`src/rtl/zigbee_pkg.sv`:
```
// Shared types and constants for the 802.15.4 O-QPSK PHY.
// Holds the framer state enum and the reflected CRC-16 byte step.
package zigbee_pkg;

  typedef enum logic [2:0] {
    IDLE,
    PREAMBLE,
    SFD,
    PHR,
    PAYLOAD,
    FCS,
    DONE
  } framer_state_t;

  localparam int          PREAMBLE_NIBBLES = 8;
  localparam logic [7:0]  SFD_BYTE         = 8'hA7;
  localparam logic [15:0] CRC16_POLY_REFL  = 16'h8408;
  localparam int          PHY_MAX_LENGTH   = 127;

  // One byte of CRC-16/KERMIT, bits consumed LSB first.
  function automatic logic [15:0] crc16Next(
    input logic [15:0] crc,
    input logic [7:0]  data
  );
    logic [15:0] c;
    c = crc ^ {8'h00, data};
    for (int i = 0; i < 8; i++) begin
      c = c[0] ? ((c >> 1) ^ CRC16_POLY_REFL) : (c >> 1);
    end
    return c;
  endfunction

endpackage

```
`src/rtl/crc16_kermit.sv`:
```
// Byte-wise CRC-16/KERMIT accumulator, shared by TX framing and RX FCS check.
// Ports: inClock, inReset, inClear, inUpdate, inByte -> outCrc.
import zigbee_pkg::*;

module crc16_kermit (
  input  logic        inClock,
  input  logic        inReset,
  input  logic        inClear,
  input  logic        inUpdate,
  input  logic [7:0]  inByte,
  output logic [15:0] outCrc
);

  always_ff @(posedge inClock) begin
    if (inReset || inClear) begin
      outCrc <= 16'h0000;
    end else if (inUpdate) begin
      outCrc <= crc16Next(outCrc, inByte);
    end
  end

endmodule

```
`src/rtl/ppdu_framer.sv`:
```
// Builds 802.15.4 PPDUs (preamble, SFD, PHR, PSDU, FCS) as nibbles to inFIFO.
// Ports: host start/length/status, PSDU byte valid/ready, FIFO data/strobe.
import zigbee_pkg::*;

module ppdu_framer #(
  parameter int APPEND_FCS = 1,
  parameter int MAX_LENGTH = PHY_MAX_LENGTH
) (
  input  logic       inClock,
  input  logic       inReset,
  input  logic       inStart,
  input  logic [6:0] inLength,
  output logic       outBusy,
  output logic       outError,
  output logic       outDone,
  input  logic [7:0] inByte,
  input  logic       inByteValid,
  output logic       outByteReady,
  input  logic       inFull,
  output logic [3:0] outData,
  output logic       outWriteEnable
);

  framer_state_t state;
  logic [6:0]    length;
  logic [6:0]    byteCnt;
  logic [3:0]    nibCnt;
  logic          nibHi;
  logic [7:0]    byteBuf;
  logic          bufFull;
  logic [3:0]    lastData;
  logic [15:0]   crc;
  logic [15:0]   fcsShift;
  logic          pending;
  logic [3:0]    nibble;
  logic          xfer;
  logic          lenBad;

  assign lenBad = (inLength == 7'd0)
               || (int'(inLength) > MAX_LENGTH)
               || ((APPEND_FCS != 0) && (inLength < 7'd3));

  assign outByteReady = (state == PAYLOAD) && !bufFull
                     && (byteCnt != 7'd0);
  assign xfer = outByteReady && inByteValid;

  assign fcsShift = crc >> {nibCnt[1:0], 2'b00};

  // Nibble offered to the FIFO; falls back to the last written one
  // so outData never moves while nothing is being written.
  always_comb begin
    pending = 1'b0;
    nibble  = lastData;
    case (state)
      PREAMBLE: begin
        pending = 1'b1;
        nibble  = 4'h0;
      end
      SFD: begin
        pending = 1'b1;
        nibble  = nibHi ? SFD_BYTE[7:4] : SFD_BYTE[3:0];
      end
      PHR: begin
        pending = 1'b1;
        nibble  = nibHi ? {1'b0, length[6:4]} : length[3:0];
      end
      PAYLOAD: begin
        pending = bufFull;
        if (bufFull) begin
          nibble = nibHi ? byteBuf[7:4] : byteBuf[3:0];
        end
      end
      FCS: begin
        pending = 1'b1;
        nibble  = fcsShift[3:0];
      end
      default: begin
        pending = 1'b0;
      end
    endcase
  end

  assign outWriteEnable = pending && !inFull;
  assign outData        = nibble;

  crc16_kermit crcUnit (
    .inClock  (inClock),
    .inReset  (inReset),
    .inClear  (state == DONE),
    .inUpdate (xfer),
    .inByte   (inByte),
    .outCrc   (crc)
  );

  always_ff @(posedge inClock) begin
    if (inReset) begin
      state    <= IDLE;
      outBusy  <= 1'b0;
      outError <= 1'b0;
      outDone  <= 1'b0;
      length   <= 7'd0;
      byteCnt  <= 7'd0;
      nibCnt   <= 4'd0;
      nibHi    <= 1'b0;
      byteBuf  <= 8'h00;
      bufFull  <= 1'b0;
      lastData <= 4'h0;
    end else begin
      outError <= 1'b0;
      outDone  <= 1'b0;
      if (outWriteEnable) begin
        lastData <= nibble;
      end
      case (state)
        IDLE: begin
          if (inStart) begin
            if (lenBad) begin
              outError <= 1'b1;
            end else begin
              length  <= inLength;
              byteCnt <= (APPEND_FCS != 0) ? inLength - 7'd2
                                           : inLength;
              nibCnt  <= 4'd0;
              nibHi   <= 1'b0;
              outBusy <= 1'b1;
              state   <= PREAMBLE;
            end
          end
        end
        PREAMBLE: begin
          if (outWriteEnable) begin
            if (nibCnt == 4'(PREAMBLE_NIBBLES - 1)) begin
              nibCnt <= 4'd0;
              state  <= SFD;
            end else begin
              nibCnt <= nibCnt + 4'd1;
            end
          end
        end
        SFD: begin
          if (outWriteEnable) begin
            nibHi <= !nibHi;
            if (nibHi) state <= PHR;
          end
        end
        PHR: begin
          if (outWriteEnable) begin
            nibHi <= !nibHi;
            if (nibHi) state <= PAYLOAD;
          end
        end
        PAYLOAD: begin
          if (xfer) begin
            byteBuf <= inByte;
            bufFull <= 1'b1;
            byteCnt <= byteCnt - 7'd1;
          end else if (outWriteEnable) begin
            if (nibHi) begin
              nibHi   <= 1'b0;
              bufFull <= 1'b0;
              if (byteCnt == 7'd0) begin
                nibCnt <= 4'd0;
                if (APPEND_FCS != 0) begin
                  state <= FCS;
                end else begin
                  outDone <= 1'b1;
                  state   <= DONE;
                end
              end
            end else begin
              nibHi <= 1'b1;
            end
          end
        end
        FCS: begin
          if (outWriteEnable) begin
            if (nibCnt == 4'd3) begin
              outDone <= 1'b1;
              state   <= DONE;
            end else begin
              nibCnt <= nibCnt + 4'd1;
            end
          end
        end
        DONE: begin
          outBusy <= 1'b0;
          state   <= IDLE;
        end
        default: begin
          state <= IDLE;
        end
      endcase
    end
  end

endmodule

```
`config.mk`:
```
export PLATFORM = ihp-sg13g2
export DESIGN_NAME = ppdu_framer
export DESIGN_NICKNAME = d
export VERILOG_FILES = /design/src/rtl/zigbee_pkg.sv /design/src/rtl/crc16_kermit.sv /design/src/rtl/ppdu_framer.sv
export SDC_FILE = /design/constraint.sdc
export NUM_CORES = 1
export LEC_CHECK = 0
export ABC_CLOCK_PERIOD_IN_PS = 1900
export BUFFER_PORTS_ARGS = -buffer_cell sg13g2_buf_4
export CORE_MARGIN = 20
export CORE_UTILIZATION = 45
export CTS_CLUSTER_SIZE = 4
export DETAILED_ROUTE_END_ITERATION = 16
export PLACE_DENSITY = 0.63
export SETUP_SLACK_MARGIN = 0.3
export SKIP_CTS_REPAIR_TIMING = 1
export SLEW_MARGIN = 20
export SYNTH_ARGS = -nofsm -noshare
export SYNTH_HDL_FRONTEND = slang
export SYNTH_SLANG_ARGS = --single-unit
```
`constraint.sdc`:
```
create_clock -name inClock -period 1.9 [get_ports inClock]
set_clock_uncertainty 0.15 [all_clocks]
set_input_delay 0.19 -clock inClock [delete_from_list [all_inputs] [get_ports inClock]]
set_output_delay 0.19 -clock inClock [all_outputs]
set_load 0.03 [all_outputs]
```
# Word level (Yosys, flattened, before mapping)
# Index checks and enable logic that the tools add are counted.
[totals] reg_bits=54 inputBits=20 output_inout_bits=9 elab_cells=146
[classes] eq_ne=25 magnitude_cmp=1 shifts=1 bitwise_logic=14 muxes=59 add_sub_neg=3 n_reduce_logical=31
[op_table] op="$mux W16" n=8
[op_table] op="$mux W4" n=14
[op_table] op="$mux W3" n=14
[op_table] op="$ne A2 B2 Y1 const B" n=14
[op_table] op="$not A2 Y3" n=8
[op_table] op="$mux W7" n=3
[op_table] op="$pmux W4 S5" n=1
[op_table] op="$pmux W3 S6" n=1
[op_table] op="$pmux W4 S4" n=1
[op_table] op="$shr A16 B4 Y4" n=1
[op_table] op="$xor A16 B8 Y16" n=1
[op_table] op="$logic_not A7 Y1" n=2
[op_table] op="$pmux W7 S2" n=1
[op_table] op="$reduce_and A14 Y1" n=1
[op_table] op="$mux W1" n=13
[op_table] op="$reduce_and A10 Y1" n=1
[op_table] op="$eq A3 B3 Y1 const B" n=3
[op_table] op="$reduce_and A3 Y1" n=3
[op_table] op="$reduce_bool A2 Y1" n=4
[op_table] op="$lt A7 B2 Y1 const B" n=1
[op_table] op="$reduce_bool A7 Y1" n=1
[op_table] op="$sub A7 B1 Y7 const B" n=1
[op_table] op="$sub A7 B2 Y7 const B" n=1
[op_table] op="$eq A3 B2 Y1 const B" n=2
[op_table] op="20 further kinds" n=34

# Longest topological paths before layout
# Gate-level depths: netlist (run 1).
[depth] word_depth=17 ltp_mapped=9 mapped_depth_nobuf=6

# Modules after synthesis
# From an unflattened synthesis (run 1), not the netlist that was laid out.
[unflattened] cells_unflattened=382 hier_area_um2=5856.5
[by_module_without_submodules] module="ppdu_framer" seq_area_each_um2=1861.6 cells_per_inst=294 area_per_inst_um2=4294.3 instances=1
[by_module_without_submodules] module="crc16_kermit" seq_area_each_um2=783.8 cells_per_inst=88 area_per_inst_um2=1562.2 instances=1

# Worst setup path after synthesis (run 1)
# No wires, ideal clock.
[synth_path] kind="register -> register" start="register byteCnt[0]" end="register state[0]" required_ns=1.632 setup_time_ns=0.118 period_less_slack_ns=1.449 path_buffers=3 t_arrival_ns=1.181 setup_slack_ns=0.451 stages_incl_launch_ff=9 path_cell_list="dfrbpq_1 > buf_8 > or4_1 > buf_4 > or4_1 > a22oi_1 > buf_4 > nand4_1 > mux2_1"
[synth_via] elab_chain_len=5 elab_cells_between_ends=7 cone_classes="2 x eq/ne; 5 x reduce/logical"
[synth_rtl] element="start, declared" line_no="ppdu_framer.sv:26" source="logic [6:0] byteCnt;"
[synth_rtl] element="start signal, assigned" line_no="ppdu_framer.sv:121" source="byteCnt <= (APPEND_FCS != 0) ? inLength - 7'd2"
[synth_rtl] element="start signal, assigned" line_no="ppdu_framer.sv:156" source="byteCnt <= byteCnt - 7'd1;"
[synth_rtl] element="$reduce_bool A7 Y1" line_no="ppdu_framer.sv:44" source="&& (byteCnt != 7'd0);"
[synth_rtl] element="$logic_and A1 B1 Y1" line_no="ppdu_framer.sv:44"
[synth_rtl] element="$logic_and A1 B1 Y1" line_no="ppdu_framer.sv:45" source="assign xfer = outByteReady && inByteValid;"
[synth_rtl] element="$ne A2 B2 Y1 (no source line)"
[synth_rtl] element="$reduce_and A14 Y1 (no source line) *"
[synth_rtl] element="end signal, assigned" line_no="ppdu_framer.sv:97" source="state <= IDLE;"
[synth_rtl] element="end signal, assigned" line_no="ppdu_framer.sv:126" source="state <= PREAMBLE;"
[synth_rtl] element="end signal, assigned" line_no="ppdu_framer.sv:134" source="state <= SFD;"
[synth_rtl] element="end, declared" line_no="ppdu_framer.sv:24" source="framer_state_t state;"
# Mark *: on every way between the ends. The rest lies on a longest branch, timed or not.
# A chain may end at the register's enable or synchronous reset.

# Worst setup path in the final report (run 1)
[layout_path] start="register state[0]" end="output port outData[0]"
[layout_via] elab_chain_len=2 elab_cells_between_ends=6 cone_classes="5 x eq/ne; 1 x mux"
[layout_rtl] element="$eq A3 B3 Y1, or another cell as far along" line_no="ppdu_framer.sv:54" source="case (state)"
[layout_rtl] element="$pmux W4 S5 *" line_no="ppdu_framer.sv:54"
[layout_rtl] element="end, declared" line_no="ppdu_framer.sv:20" source="output logic [3:0] outData,"
# Marked as above.

==> impl_metrics.env, run 1 <==
export IMPL_drc=0
export IMPL_vias=3223
export IMPL_grt_pass1_vias=3183
export IMPL_cp_arrival_ps=1290
export IMPL_cts_path_max_buffers=2
export IMPL_numCtsBuffers=9
export IMPL_start_kind="register"
export IMPL_yosys_warnings=1
export IMPL_drt_iter0_drc=216
export IMPL_clk_pin_slew_ps=50
export IMPL_tapCellCount=0
export IMPL_finalSetupViolCount=0
export IMPL_row_count=30
export IMPL_grt_total_usage_pct=6.89
export IMPL_fin_cells=555
export IMPL_dp_hpwl_mm=9.60
export IMPL_firstDrtPassIters=4
export IMPL_syn_inst=421
export IMPL_max_slew_worst_pin_slew_ps=249
export IMPL_antenna_found_initial=0
export IMPL_ys_seq_area_share_pct=42.1
export IMPL_grt_ovfl_total=0
export IMPL_vdd_drop_max_v=0.00576
export IMPL_drive_gt1_share_pct=14.2
export IMPL_floorplan_core_area_sq_mm=0.0133
export IMPL_endpoint_kind="output pin"
export IMPL_placed_cell_area_sq_mm=0.00699
export IMPL_drv_slew=0
export IMPL_fin_crit_sh_pct=86.0
export IMPL_min_period_ps=1630
export IMPL_wl_per_cell_microns=23.6
export IMPL_netlist_area_sq_mm=0.00629
export IMPL_top_layer="Metal4"
export IMPL_antenna_left=0
export IMPL_grt_pass1_wl_mm=19.6
export IMPL_max_cap_violations=0
export IMPL_routed_wl_mm=13.1
export IMPL_outcome="finished, final reports clean"
export IMPL_boundaryPins=29
export IMPL_holdWs_ps=2.55
export IMPL_numClockSinks=54
export IMPL_num_antenna_cells=0
export IMPL_drv_fanout=0
export IMPL_synth_seq_cells=54
export IMPL_hold_class="primary input to register"
export IMPL_syn_avg_cell_area_sq_um=14.9
export IMPL_viasPerCell=5.81
export IMPL_final_area_sq_mm=0.00776
export IMPL_root_buffer="buf_4"
export IMPL_die_h_microns=158
export IMPL_crit_chain="buf_4 -> buf_1 -> nor2b_1 -> o21ai_1 -> a221oi_1 -> nand2_1 -> buf_4"
export IMPL_worst_path_most_repeated_cell="buf_4"
export IMPL_dr_wl_metal4_microns=657
export IMPL_worst_path_max_fanout=7
export IMPL_rsz0062_at_grt="yes"
export IMPL_grt_start_max_net_pins=9
export IMPL_drt_metal2_wl_mm=6.77
export IMPL_cts_max_level=3
export IMPL_path_class="register to output pin"
export IMPL_finalHoldViolCount=0
export IMPL_place_inst=499
export IMPL_cts_tree="done"
export IMPL_slowest_stage="a221oi_1"
export IMPL_nNetsFinal=575
export IMPL_port_buffers=28
export IMPL_die_area_sq_mm=0.0250
export IMPL_setup_tns_ps=0
export IMPL_relSlewSlack_pct=90.1
export IMPL_synth_cell_types=35
export IMPL_wl_metal3_mm=5.65
export IMPL_insertion_delay_ps=240
export IMPL_die_x_microns=158
export IMPL_p_per_area_mw_per_mm2=353
export IMPL_max_freq_mhz=612
export IMPL_place_congestion=0.485
export IMPL_areaGrowthSynthToFinish_pct=23.4
export IMPL_required_ps=1560
export IMPL_slowest_delay_ps=230
export IMPL_p_leak_nw=385
export IMPL_start_util_pct=47.1
cells in the mapped netlist, drive strengths merged:
cell type   n  share of area [%]
nor2       34                3.9
nand2b      6               0.87
or2         4               0.58
and4        2               0.46
nor4        6                1.2
nand3       9                1.3
nor3       24                3.5
a22oi       4               0.69
mux2        9                2.6
o21ai      23                3.3
a21o        8                1.6
nand3b      2               0.40
or3         2               0.40
a21oi      43                6.2
inv        12                1.0
xnor2      16                3.7
and3        2               0.40
a221oi      9                2.1
xor2       11                2.5
mux4        4                2.4
nand2      69                8.0
dfrbpq     54                 42
or4         3               0.69
tiehi       1               0.12
nor2b      14                2.1
and2        5               0.72
buf        39                6.0
nand4       6                1.0
final timing paths:
kind | slack (ps) | end | cells past startpoint | start
worst min-delay path | 3 | length[2] | 3 | inLength[2]
worst max-delay path | 270 | outData[0] | 7 | state[0]
worst min register to register | 160 | byteBuf[2] | 2 | byteBuf[2]
worst max register to register | 340 | lastData[3] | 12 | state[1]
power by group:
part | internal (mW) | switching [mW] | total [mW]
clock network | 0.178 | 0.254 | 0.433
registers | 1.64 | 0.0443 | 1.69
logic | 0.293 | 0.324 | 0.617
total | 2.11 | 0.623 | 2.74
metrics by stage:
step	setup WS [ps]	util [%]	power (mW)
after floorplan	451	-	2.10
after global placement	260	52.4	2.23
after detailed placement	216	52.4	2.24
after CTS	69.1	53.5	2.67
after global routing	155	58.2	2.85
final	267	58.2	2.74
state kept, by name, indices dropped and copies added (netlist names):
| register | cells |
|---|---|
| outDone | 1 |
| nibHi | 1 |
| outError | 1 |
| length | 7 |
| lastData | 4 |
| byteCnt | 7 |
| outBusy | 1 |
| state | 3 |
| nibCnt | 4 |
| bufFull | 1 |
| byteBuf | 8 |
| crcUnit.outCrc | 16 |
layout make-up:
cell class	instances	area [sq um]
clock buffer	9	131
clock inverter	2	10.9
fill	740	5580
inverter	12	76.2
multi-input combinational	315	3240
sequential	54	2660
tie	54	392
timing repair buffer	109	1250
critical path: cells and delay by family (launching register included):
kind	cells	cell delay [ps]
buffers and inverters	3	320
AOI/OAI and AO/OA	2	320
DFF	1	200
and+or+nand+nor	2	210
cell families (layout without fill, tap and decap cells):
logic type / Yosys count / in the layout / synth area share (%)
simple gates: 188 / 188 / 25.6
compound gates: 87 / 87 / 13.9
flops: 54 / 54 / 42.1
buf+inv: 51 / 132 / 7.04
xor+xnor: 27 / 27 / 6.23
mux: 13 / 13 / 5.02
other cells: 1 / 54 / 0.115
cells in the final DEF (no fill, tap or decap), types with 11 or more instances in the layout:
cell and n:
nand2_1 66, tiehi 54, buf_1 49, dfrbpq_1 48
a21oi_1 41, buf_4 41, nor2_1 33, o21ai_1 23
nor3_1 22, xnor2_1 16, dlygate4sd3_1 14, inv_1 12
nor2b_1 11, xor2_1 11
metal layers:
metal,vias up,track usage [%]
Metal1,1697,-
Metal2,1430,17.0
Metal3,96,11.1
Metal4,0,0.148
Metal5,-,0
Note: power is estimated with default switching activity, not from simulation.
==> run 2, diff against run 1 <==
--- a/config.mk
+++ b/config.mk
@@ -12,7 +12,7 @@
 export CTS_CLUSTER_SIZE = 4
 export DETAILED_ROUTE_END_ITERATION = 16
 export PLACE_DENSITY = 0.63
-export SETUP_SLACK_MARGIN = 0.3
+export SETUP_SLACK_MARGIN = 0.1
 export SKIP_CTS_REPAIR_TIMING = 1
 export SLEW_MARGIN = 20
 export SYNTH_ARGS = -nofsm -noshare
==> run 2 against run 1 <==
- clock-buffer cell count stayed put
- wire length is 5.8% lower
- critical path depth stayed put
- critical endpoint unchanged
- total power is 2.3% lower
- via count is 3.6% lower
- sequential cell count stayed put
- combinational power is 11% lower
- design area is 4.3% lower
- die area stayed put
- global-route usage stayed put
- worst setup slack worse by 95 ps
- sequential share of layout area is 1.4 points higher
==> impl_metrics.env, run 2 (synthesized netlist as in run 1, its figures left out) <==
export IMPL_wl_per_cell_microns=23.3
export IMPL_root_buffer="buf_4"
export IMPL_areaGrowthSynthToFinish_pct=18.1
export IMPL_row_count=30
export IMPL_clk_pin_slew_ps=50
export IMPL_rsz0062_at_grt="yes"
export IMPL_numClockSinks=54
export IMPL_endpoint_kind="output pin"
export IMPL_grt_pass1_wl_mm=19.6
export IMPL_dp_hpwl_mm=9.60
export IMPL_holdWs_ps=2.63
export IMPL_grt_ovfl_total=0
export IMPL_vias=3107
export IMPL_cts_path_max_buffers=2
export IMPL_drv_fanout=0
export IMPL_insertion_delay_ps=240
export IMPL_tapCellCount=0
export IMPL_r2r_cells=5
export IMPL_numCtsBuffers=9
export IMPL_p_per_area_mw_per_mm2=360
export IMPL_drv_slew=0
export IMPL_hold_class="primary input to register"
export IMPL_max_flop_register="crcUnit.outCrc"
export IMPL_finalSetupViolCount=0
export IMPL_setup_tns_ps=0
export IMPL_min_period_ps=1730
export IMPL_pwr_share_clk_pct=16.2
export IMPL_cts_max_level=3
export IMPL_reg_largest_list="crcUnit.outCrc: 16 flops, byteBuf: 8 flops"
export IMPL_start_util_pct=47.1
export IMPL_firstDrtPassIters=4
export IMPL_num_antenna_cells=0
export IMPL_vdd_drop_max_v=0.00561
export IMPL_start_kind="register"
export IMPL_fillers=758
export IMPL_place_congestion=0.485
export IMPL_most_common_layout_cells="nand2_1 (68), tiehi (54), dfrbpq_1 (53)"
export IMPL_nNetsFinal=549
export IMPL_combPwrFrac_pct=20.5
export IMPL_die_x_microns=158
export IMPL_outcome="finished, final reports clean"
export IMPL_ff2ff_setup_slack_ps=170
export IMPL_drive_gt1_share_pct=10.0
export IMPL_antenna_left=0
export IMPL_post_route_util_pct=55.7
export IMPL_path_class="register to output pin"
export IMPL_final_common_cell="nand2_1"
export IMPL_grt_pass1_vias=3183
export IMPL_worst_path_max_fanout=8
export IMPL_viasPerCell=5.87
export IMPL_intPower_mw=2.07
export IMPL_largest_reg_flops=16
export IMPL_reg2reg_from="byteCnt[0]"
export IMPL_die_h_microns=158
export IMPL_crit_end="outData[0]"
export IMPL_routed_wl_mm=12.3
export IMPL_final_area_sq_mm=0.00742
export IMPL_drc=0
export IMPL_max_cap_violations=0
export IMPL_cts_tree="done"
export IMPL_drt_iter0_drc=164
export IMPL_max_slew_worst_pin_slew_ps=331
export IMPL_die_area_sq_mm=0.0250
export IMPL_required_ps=1560
export IMPL_boundaryPins=29
export IMPL_fin_crit_sh_pct=91.0
export IMPL_p_sw_share_pct=22.4
export IMPL_p_leak_nw=401
export IMPL_finalHoldViolCount=0
export IMPL_cp_arrival_ps=1390
export IMPL_worst_r2r_endpoint="state[0]"
export IMPL_grt_total_usage_pct=6.89
export IMPL_floorplan_core_area_sq_mm=0.0133
export IMPL_antenna_found_initial=0
export IMPL_power_switching_uw=599
export IMPL_crit_path_start="state[0]"
export IMPL_relSlewSlack_pct=86.8
export IMPL_placed_cell_area_sq_mm=0.00699
export IMPL_port_buffers=28
export IMPL_max_freq_mhz=579
export IMPL_grt_start_max_net_pins=9
export IMPL_p_seq_share_pct=63.4
[run 2: how the worst min path moves through the flow]
stage,startpoint,to,slack (ps),cells past startpoint
finish,inLength[2],length[2],3,3
global route,inLength[2],length[2],4,3
CTS,inByte[0],byteBuf[0],-30,3
detailed placement,length[1],length[1],140,2
global placement,byteBuf[6],byteBuf[6],140,2
floorplan,length[3],length[3],130,2
[run 2: area by class of cell]
| cell class | count | area, sq um | area share (%) |
|---|---|---|---|
| Multi-Input combinational cell | 315 | 3200 | 43.0 |
| Sequential cell | 54 | 2650 | 35.7 |
| Timing Repair Buffer | 83 | 980 | 13.2 |
| Tie cell | 54 | 392 | 5.28 |
| Clock buffer | 9 | 131 | 1.76 |
| Inverter | 12 | 67.1 | 0.904 |
| Clock inverter | 2 | 10.9 | 0.147 |
[run 2: power groups by stage]
stage / registers, mW / clock network [mW] / logic (mW)
floorplan: 1.68 / 0 / 0.416
global placement: 1.72 / 0 / 0.518
detailed placement: 1.72 / 0 / 0.524
CTS: 1.69 / 0.447 / 0.527
global route: 1.70 / 0.483 / 0.598
finish: 1.69 / 0.432 / 0.547
[run 2: worst max-delay path, stage by stage, from the launching register on]
cell and delay [ps]:
dfrbpq_2 240, buf_2 140, buf_1 120, nor2b_1 120, o21ai_1 100, a221oi_1 230, nand2_1 90, buf_4 110
[run 2: metal layers]
layer   vias to the layer above  wire [microns]  share of wire, %  global-route usage [%]
Metal1                     1649               -                 -                       -
Metal4                        0             441               3.6                   0.148
Metal2                     1368            6310                51                    17.0
Metal5                        -               0                 0                       0
Metal3                       90            5560                45                    11.1
[run 2: per-stage QoR]
step | setup WS (ps) | std cells | total power [mW]
floorplan | 451 | 474 | 2.10
CTS | 69.1 | 510 | 2.67
global placement | 260 | 499 | 2.23
detailed placement | 216 | 499 | 2.24
global route | 58.6 | 529 | 2.78
finish | 171 | 529 | 2.67
==> run 3, diff against run 2 <==
--- a/config.mk
+++ b/config.mk
@@ -12,7 +12,7 @@
 export CTS_CLUSTER_SIZE = 4
 export DETAILED_ROUTE_END_ITERATION = 16
 export PLACE_DENSITY = 0.63
-export SETUP_SLACK_MARGIN = 0.1
+export SETUP_SLACK_MARGIN = 0.2
 export SKIP_CTS_REPAIR_TIMING = 1
 export SLEW_MARGIN = 20
 export SYNTH_ARGS = -nofsm -noshare
==> run 3 against run 2 <==
- largest cell class unchanged
- critical endpoint is now outData[1]
- highest routed layer unchanged
- clock power barely moved
- sequential power is essentially flat
- wire length grew 2.1%
- sequential cell count did not move
- worst hold slack better by 0.53 ps
==> impl_metrics.env, run 3 (synthesized netlist as in run 1, its figures left out) <==
export IMPL_outcome="finished, final reports clean"
export IMPL_vias=3145
export IMPL_ff_latch_area_sq_mm=0.00265
export IMPL_floorplan_core_area_sq_mm=0.0133
export IMPL_routed_wl_mm=12.6
export IMPL_ff2ff_setup_slack_ps=310
export IMPL_rsz0062_at_grt="yes"
export IMPL_port_buffers=28
export IMPL_root_buffer="buf_4"
export IMPL_place_congestion=0.485
export IMPL_areaGrowthSynthToFinish_pct=18.9
export IMPL_path_class="register to output pin"
export IMPL_max_cap_violations=0
export IMPL_drc=0
export IMPL_finalSetupViolCount=0
export IMPL_start_kind="register"
export IMPL_numClockSinks=54
export IMPL_largest_reg_flops=16
export IMPL_final_area_sq_mm=0.00747
export IMPL_fin_cells=532
export IMPL_boundaryPins=29
export IMPL_max_flop_register="crcUnit.outCrc"
export IMPL_endpoint_kind="output pin"
export IMPL_crit_end="outData[1]"
export IMPL_final_common_cell="nand2_1"
export IMPL_worst_r2r_endpoint="crcUnit.outCrc[7]"
export IMPL_firstDrtPassIters=4
export IMPL_grt_pass1_wl_mm=19.6
export IMPL_multiInputGateArea_sq_mm=0.00320
export IMPL_antenna_left=0
export IMPL_numCtsBuffers=9
export IMPL_p_per_area_mw_per_mm2=360
export IMPL_hold_path_cell_count=3
export IMPL_die_x_microns=158
export IMPL_drv_fanout=0
export IMPL_relSlewSlack_pct=90.1
export IMPL_cts_path_max_buffers=2
export IMPL_most_common_layout_cells="nand2_1 (68), tiehi (54), dfrbpq_1 (49)"
export IMPL_cts_max_level=3
export IMPL_min_period_ps=1660
export IMPL_num_antenna_cells=0
export IMPL_wl_metal3_mm=5.61
export IMPL_reg_largest_list="crcUnit.outCrc: 16 flops, byteBuf: 8 flops"
export IMPL_max_slew_worst_pin_slew_ps=249
export IMPL_drt_metal2_wl_mm=6.40
export IMPL_wl_per_cell_microns=23.6
export IMPL_drt_iter0_drc=165
export IMPL_viasPerCell=5.91
export IMPL_fillers=758
export IMPL_grt_start_max_net_pins=9
export IMPL_worst_path_max_fanout=7
export IMPL_grt_pass1_vias=3183
export IMPL_nNetsFinal=552
export IMPL_dr_wl_metal4_microns=572
export IMPL_start_util_pct=47.1
export IMPL_cp_arrival_ps=1320
export IMPL_drive_gt1_share_pct=11.5
export IMPL_max_freq_mhz=602
export IMPL_grt_ovfl_total=0
export IMPL_tapCellCount=0
export IMPL_insertion_delay_ps=240
export IMPL_grt_total_usage_pct=6.89
export IMPL_hold_class="primary input to register"
export IMPL_row_count=30
export IMPL_crit_path_start="state[0]"
export IMPL_p_leak_nw=398
export IMPL_cts_tree="done"
export IMPL_r2r_cells=8
export IMPL_reg2reg_from="byteCnt[0]"
export IMPL_clk_pin_slew_ps=50
export IMPL_setup_tns_ps=0
export IMPL_dp_hpwl_mm=9.60
export IMPL_die_area_sq_mm=0.0250
export IMPL_placed_cell_area_sq_mm=0.00699
export IMPL_die_h_microns=158
export IMPL_antenna_found_initial=0
export IMPL_vdd_drop_max_v=0.00560
export IMPL_drv_slew=0
export IMPL_finalHoldViolCount=0
export IMPL_required_ps=1560
export IMPL_place_inst=499
export IMPL_fin_crit_sh_pct=87.4
## run 3: cell count changes in the layout (fill, tap and decap cells not counted), sizes merged
| cell | before | now |
|---|---|---|
| buf | 78 | 81 |
## run 3: final cells by class
type | count | area share [%]
Inverter | 12 | 0.947
Timing Repair Buffer | 86 | 13.6
Clock buffer | 9 | 1.75
Clock inverter | 2 | 0.146
Multi-Input combinational cell | 315 | 42.8
Tie cell | 54 | 5.24
Sequential cell | 54 | 35.5
## run 3: through the flow
step	setup slack (ps)	power, mW	util, %	hold WS [ps]
global placement	260	2.23	52.4	137
detailed placement	216	2.24	52.4	142
finish	240	2.69	56.0	3.17
global route	131	2.80	56.0	3.96
floorplan	451	2.10	-	127
CTS	69.1	2.67	53.5	-34.5
## run 3: layer usage
metal   part of all wire, %  global-route usage [%]  vias to the layer above
Metal2                   51                    17.0                     1398
Metal3                   45                    11.1                       98
Metal4                  4.5                   0.148                        0
Metal1                    -                       -                     1649
Metal5                    0                       0                        -
## run 3: where the power goes
| part | internal (mW) | switching, mW | total (mW) |
|---|---|---|---|
| registers | 1.64 | 0.0467 | 1.69 |
| clock network | 0.178 | 0.254 | 0.433 |
| logic | 0.263 | 0.303 | 0.566 |
## run 3: critical path, cell delays in order, from the launching register on
cell,delay [ps]
dfrbpq_2,200
buf_2,110
inv_1,130
buf_1,160
o21ai_1,120
nand2_1,120
or3_1,160
buf_4,90
## run 3: how the worst min path moves through the flow
stage	slack [ps]	endpoint	from
2_1_floorplan	130	length[3]	length[3]
4_1_cts	-30	byteBuf[0]	inByte[0]
3_5_place_dp	140	length[1]	length[1]
5_1_grt	4	length[2]	inLength[2]
3_3_place_gp	140	byteBuf[6]	byteBuf[6]
6_report	3	length[2]	inLength[2]
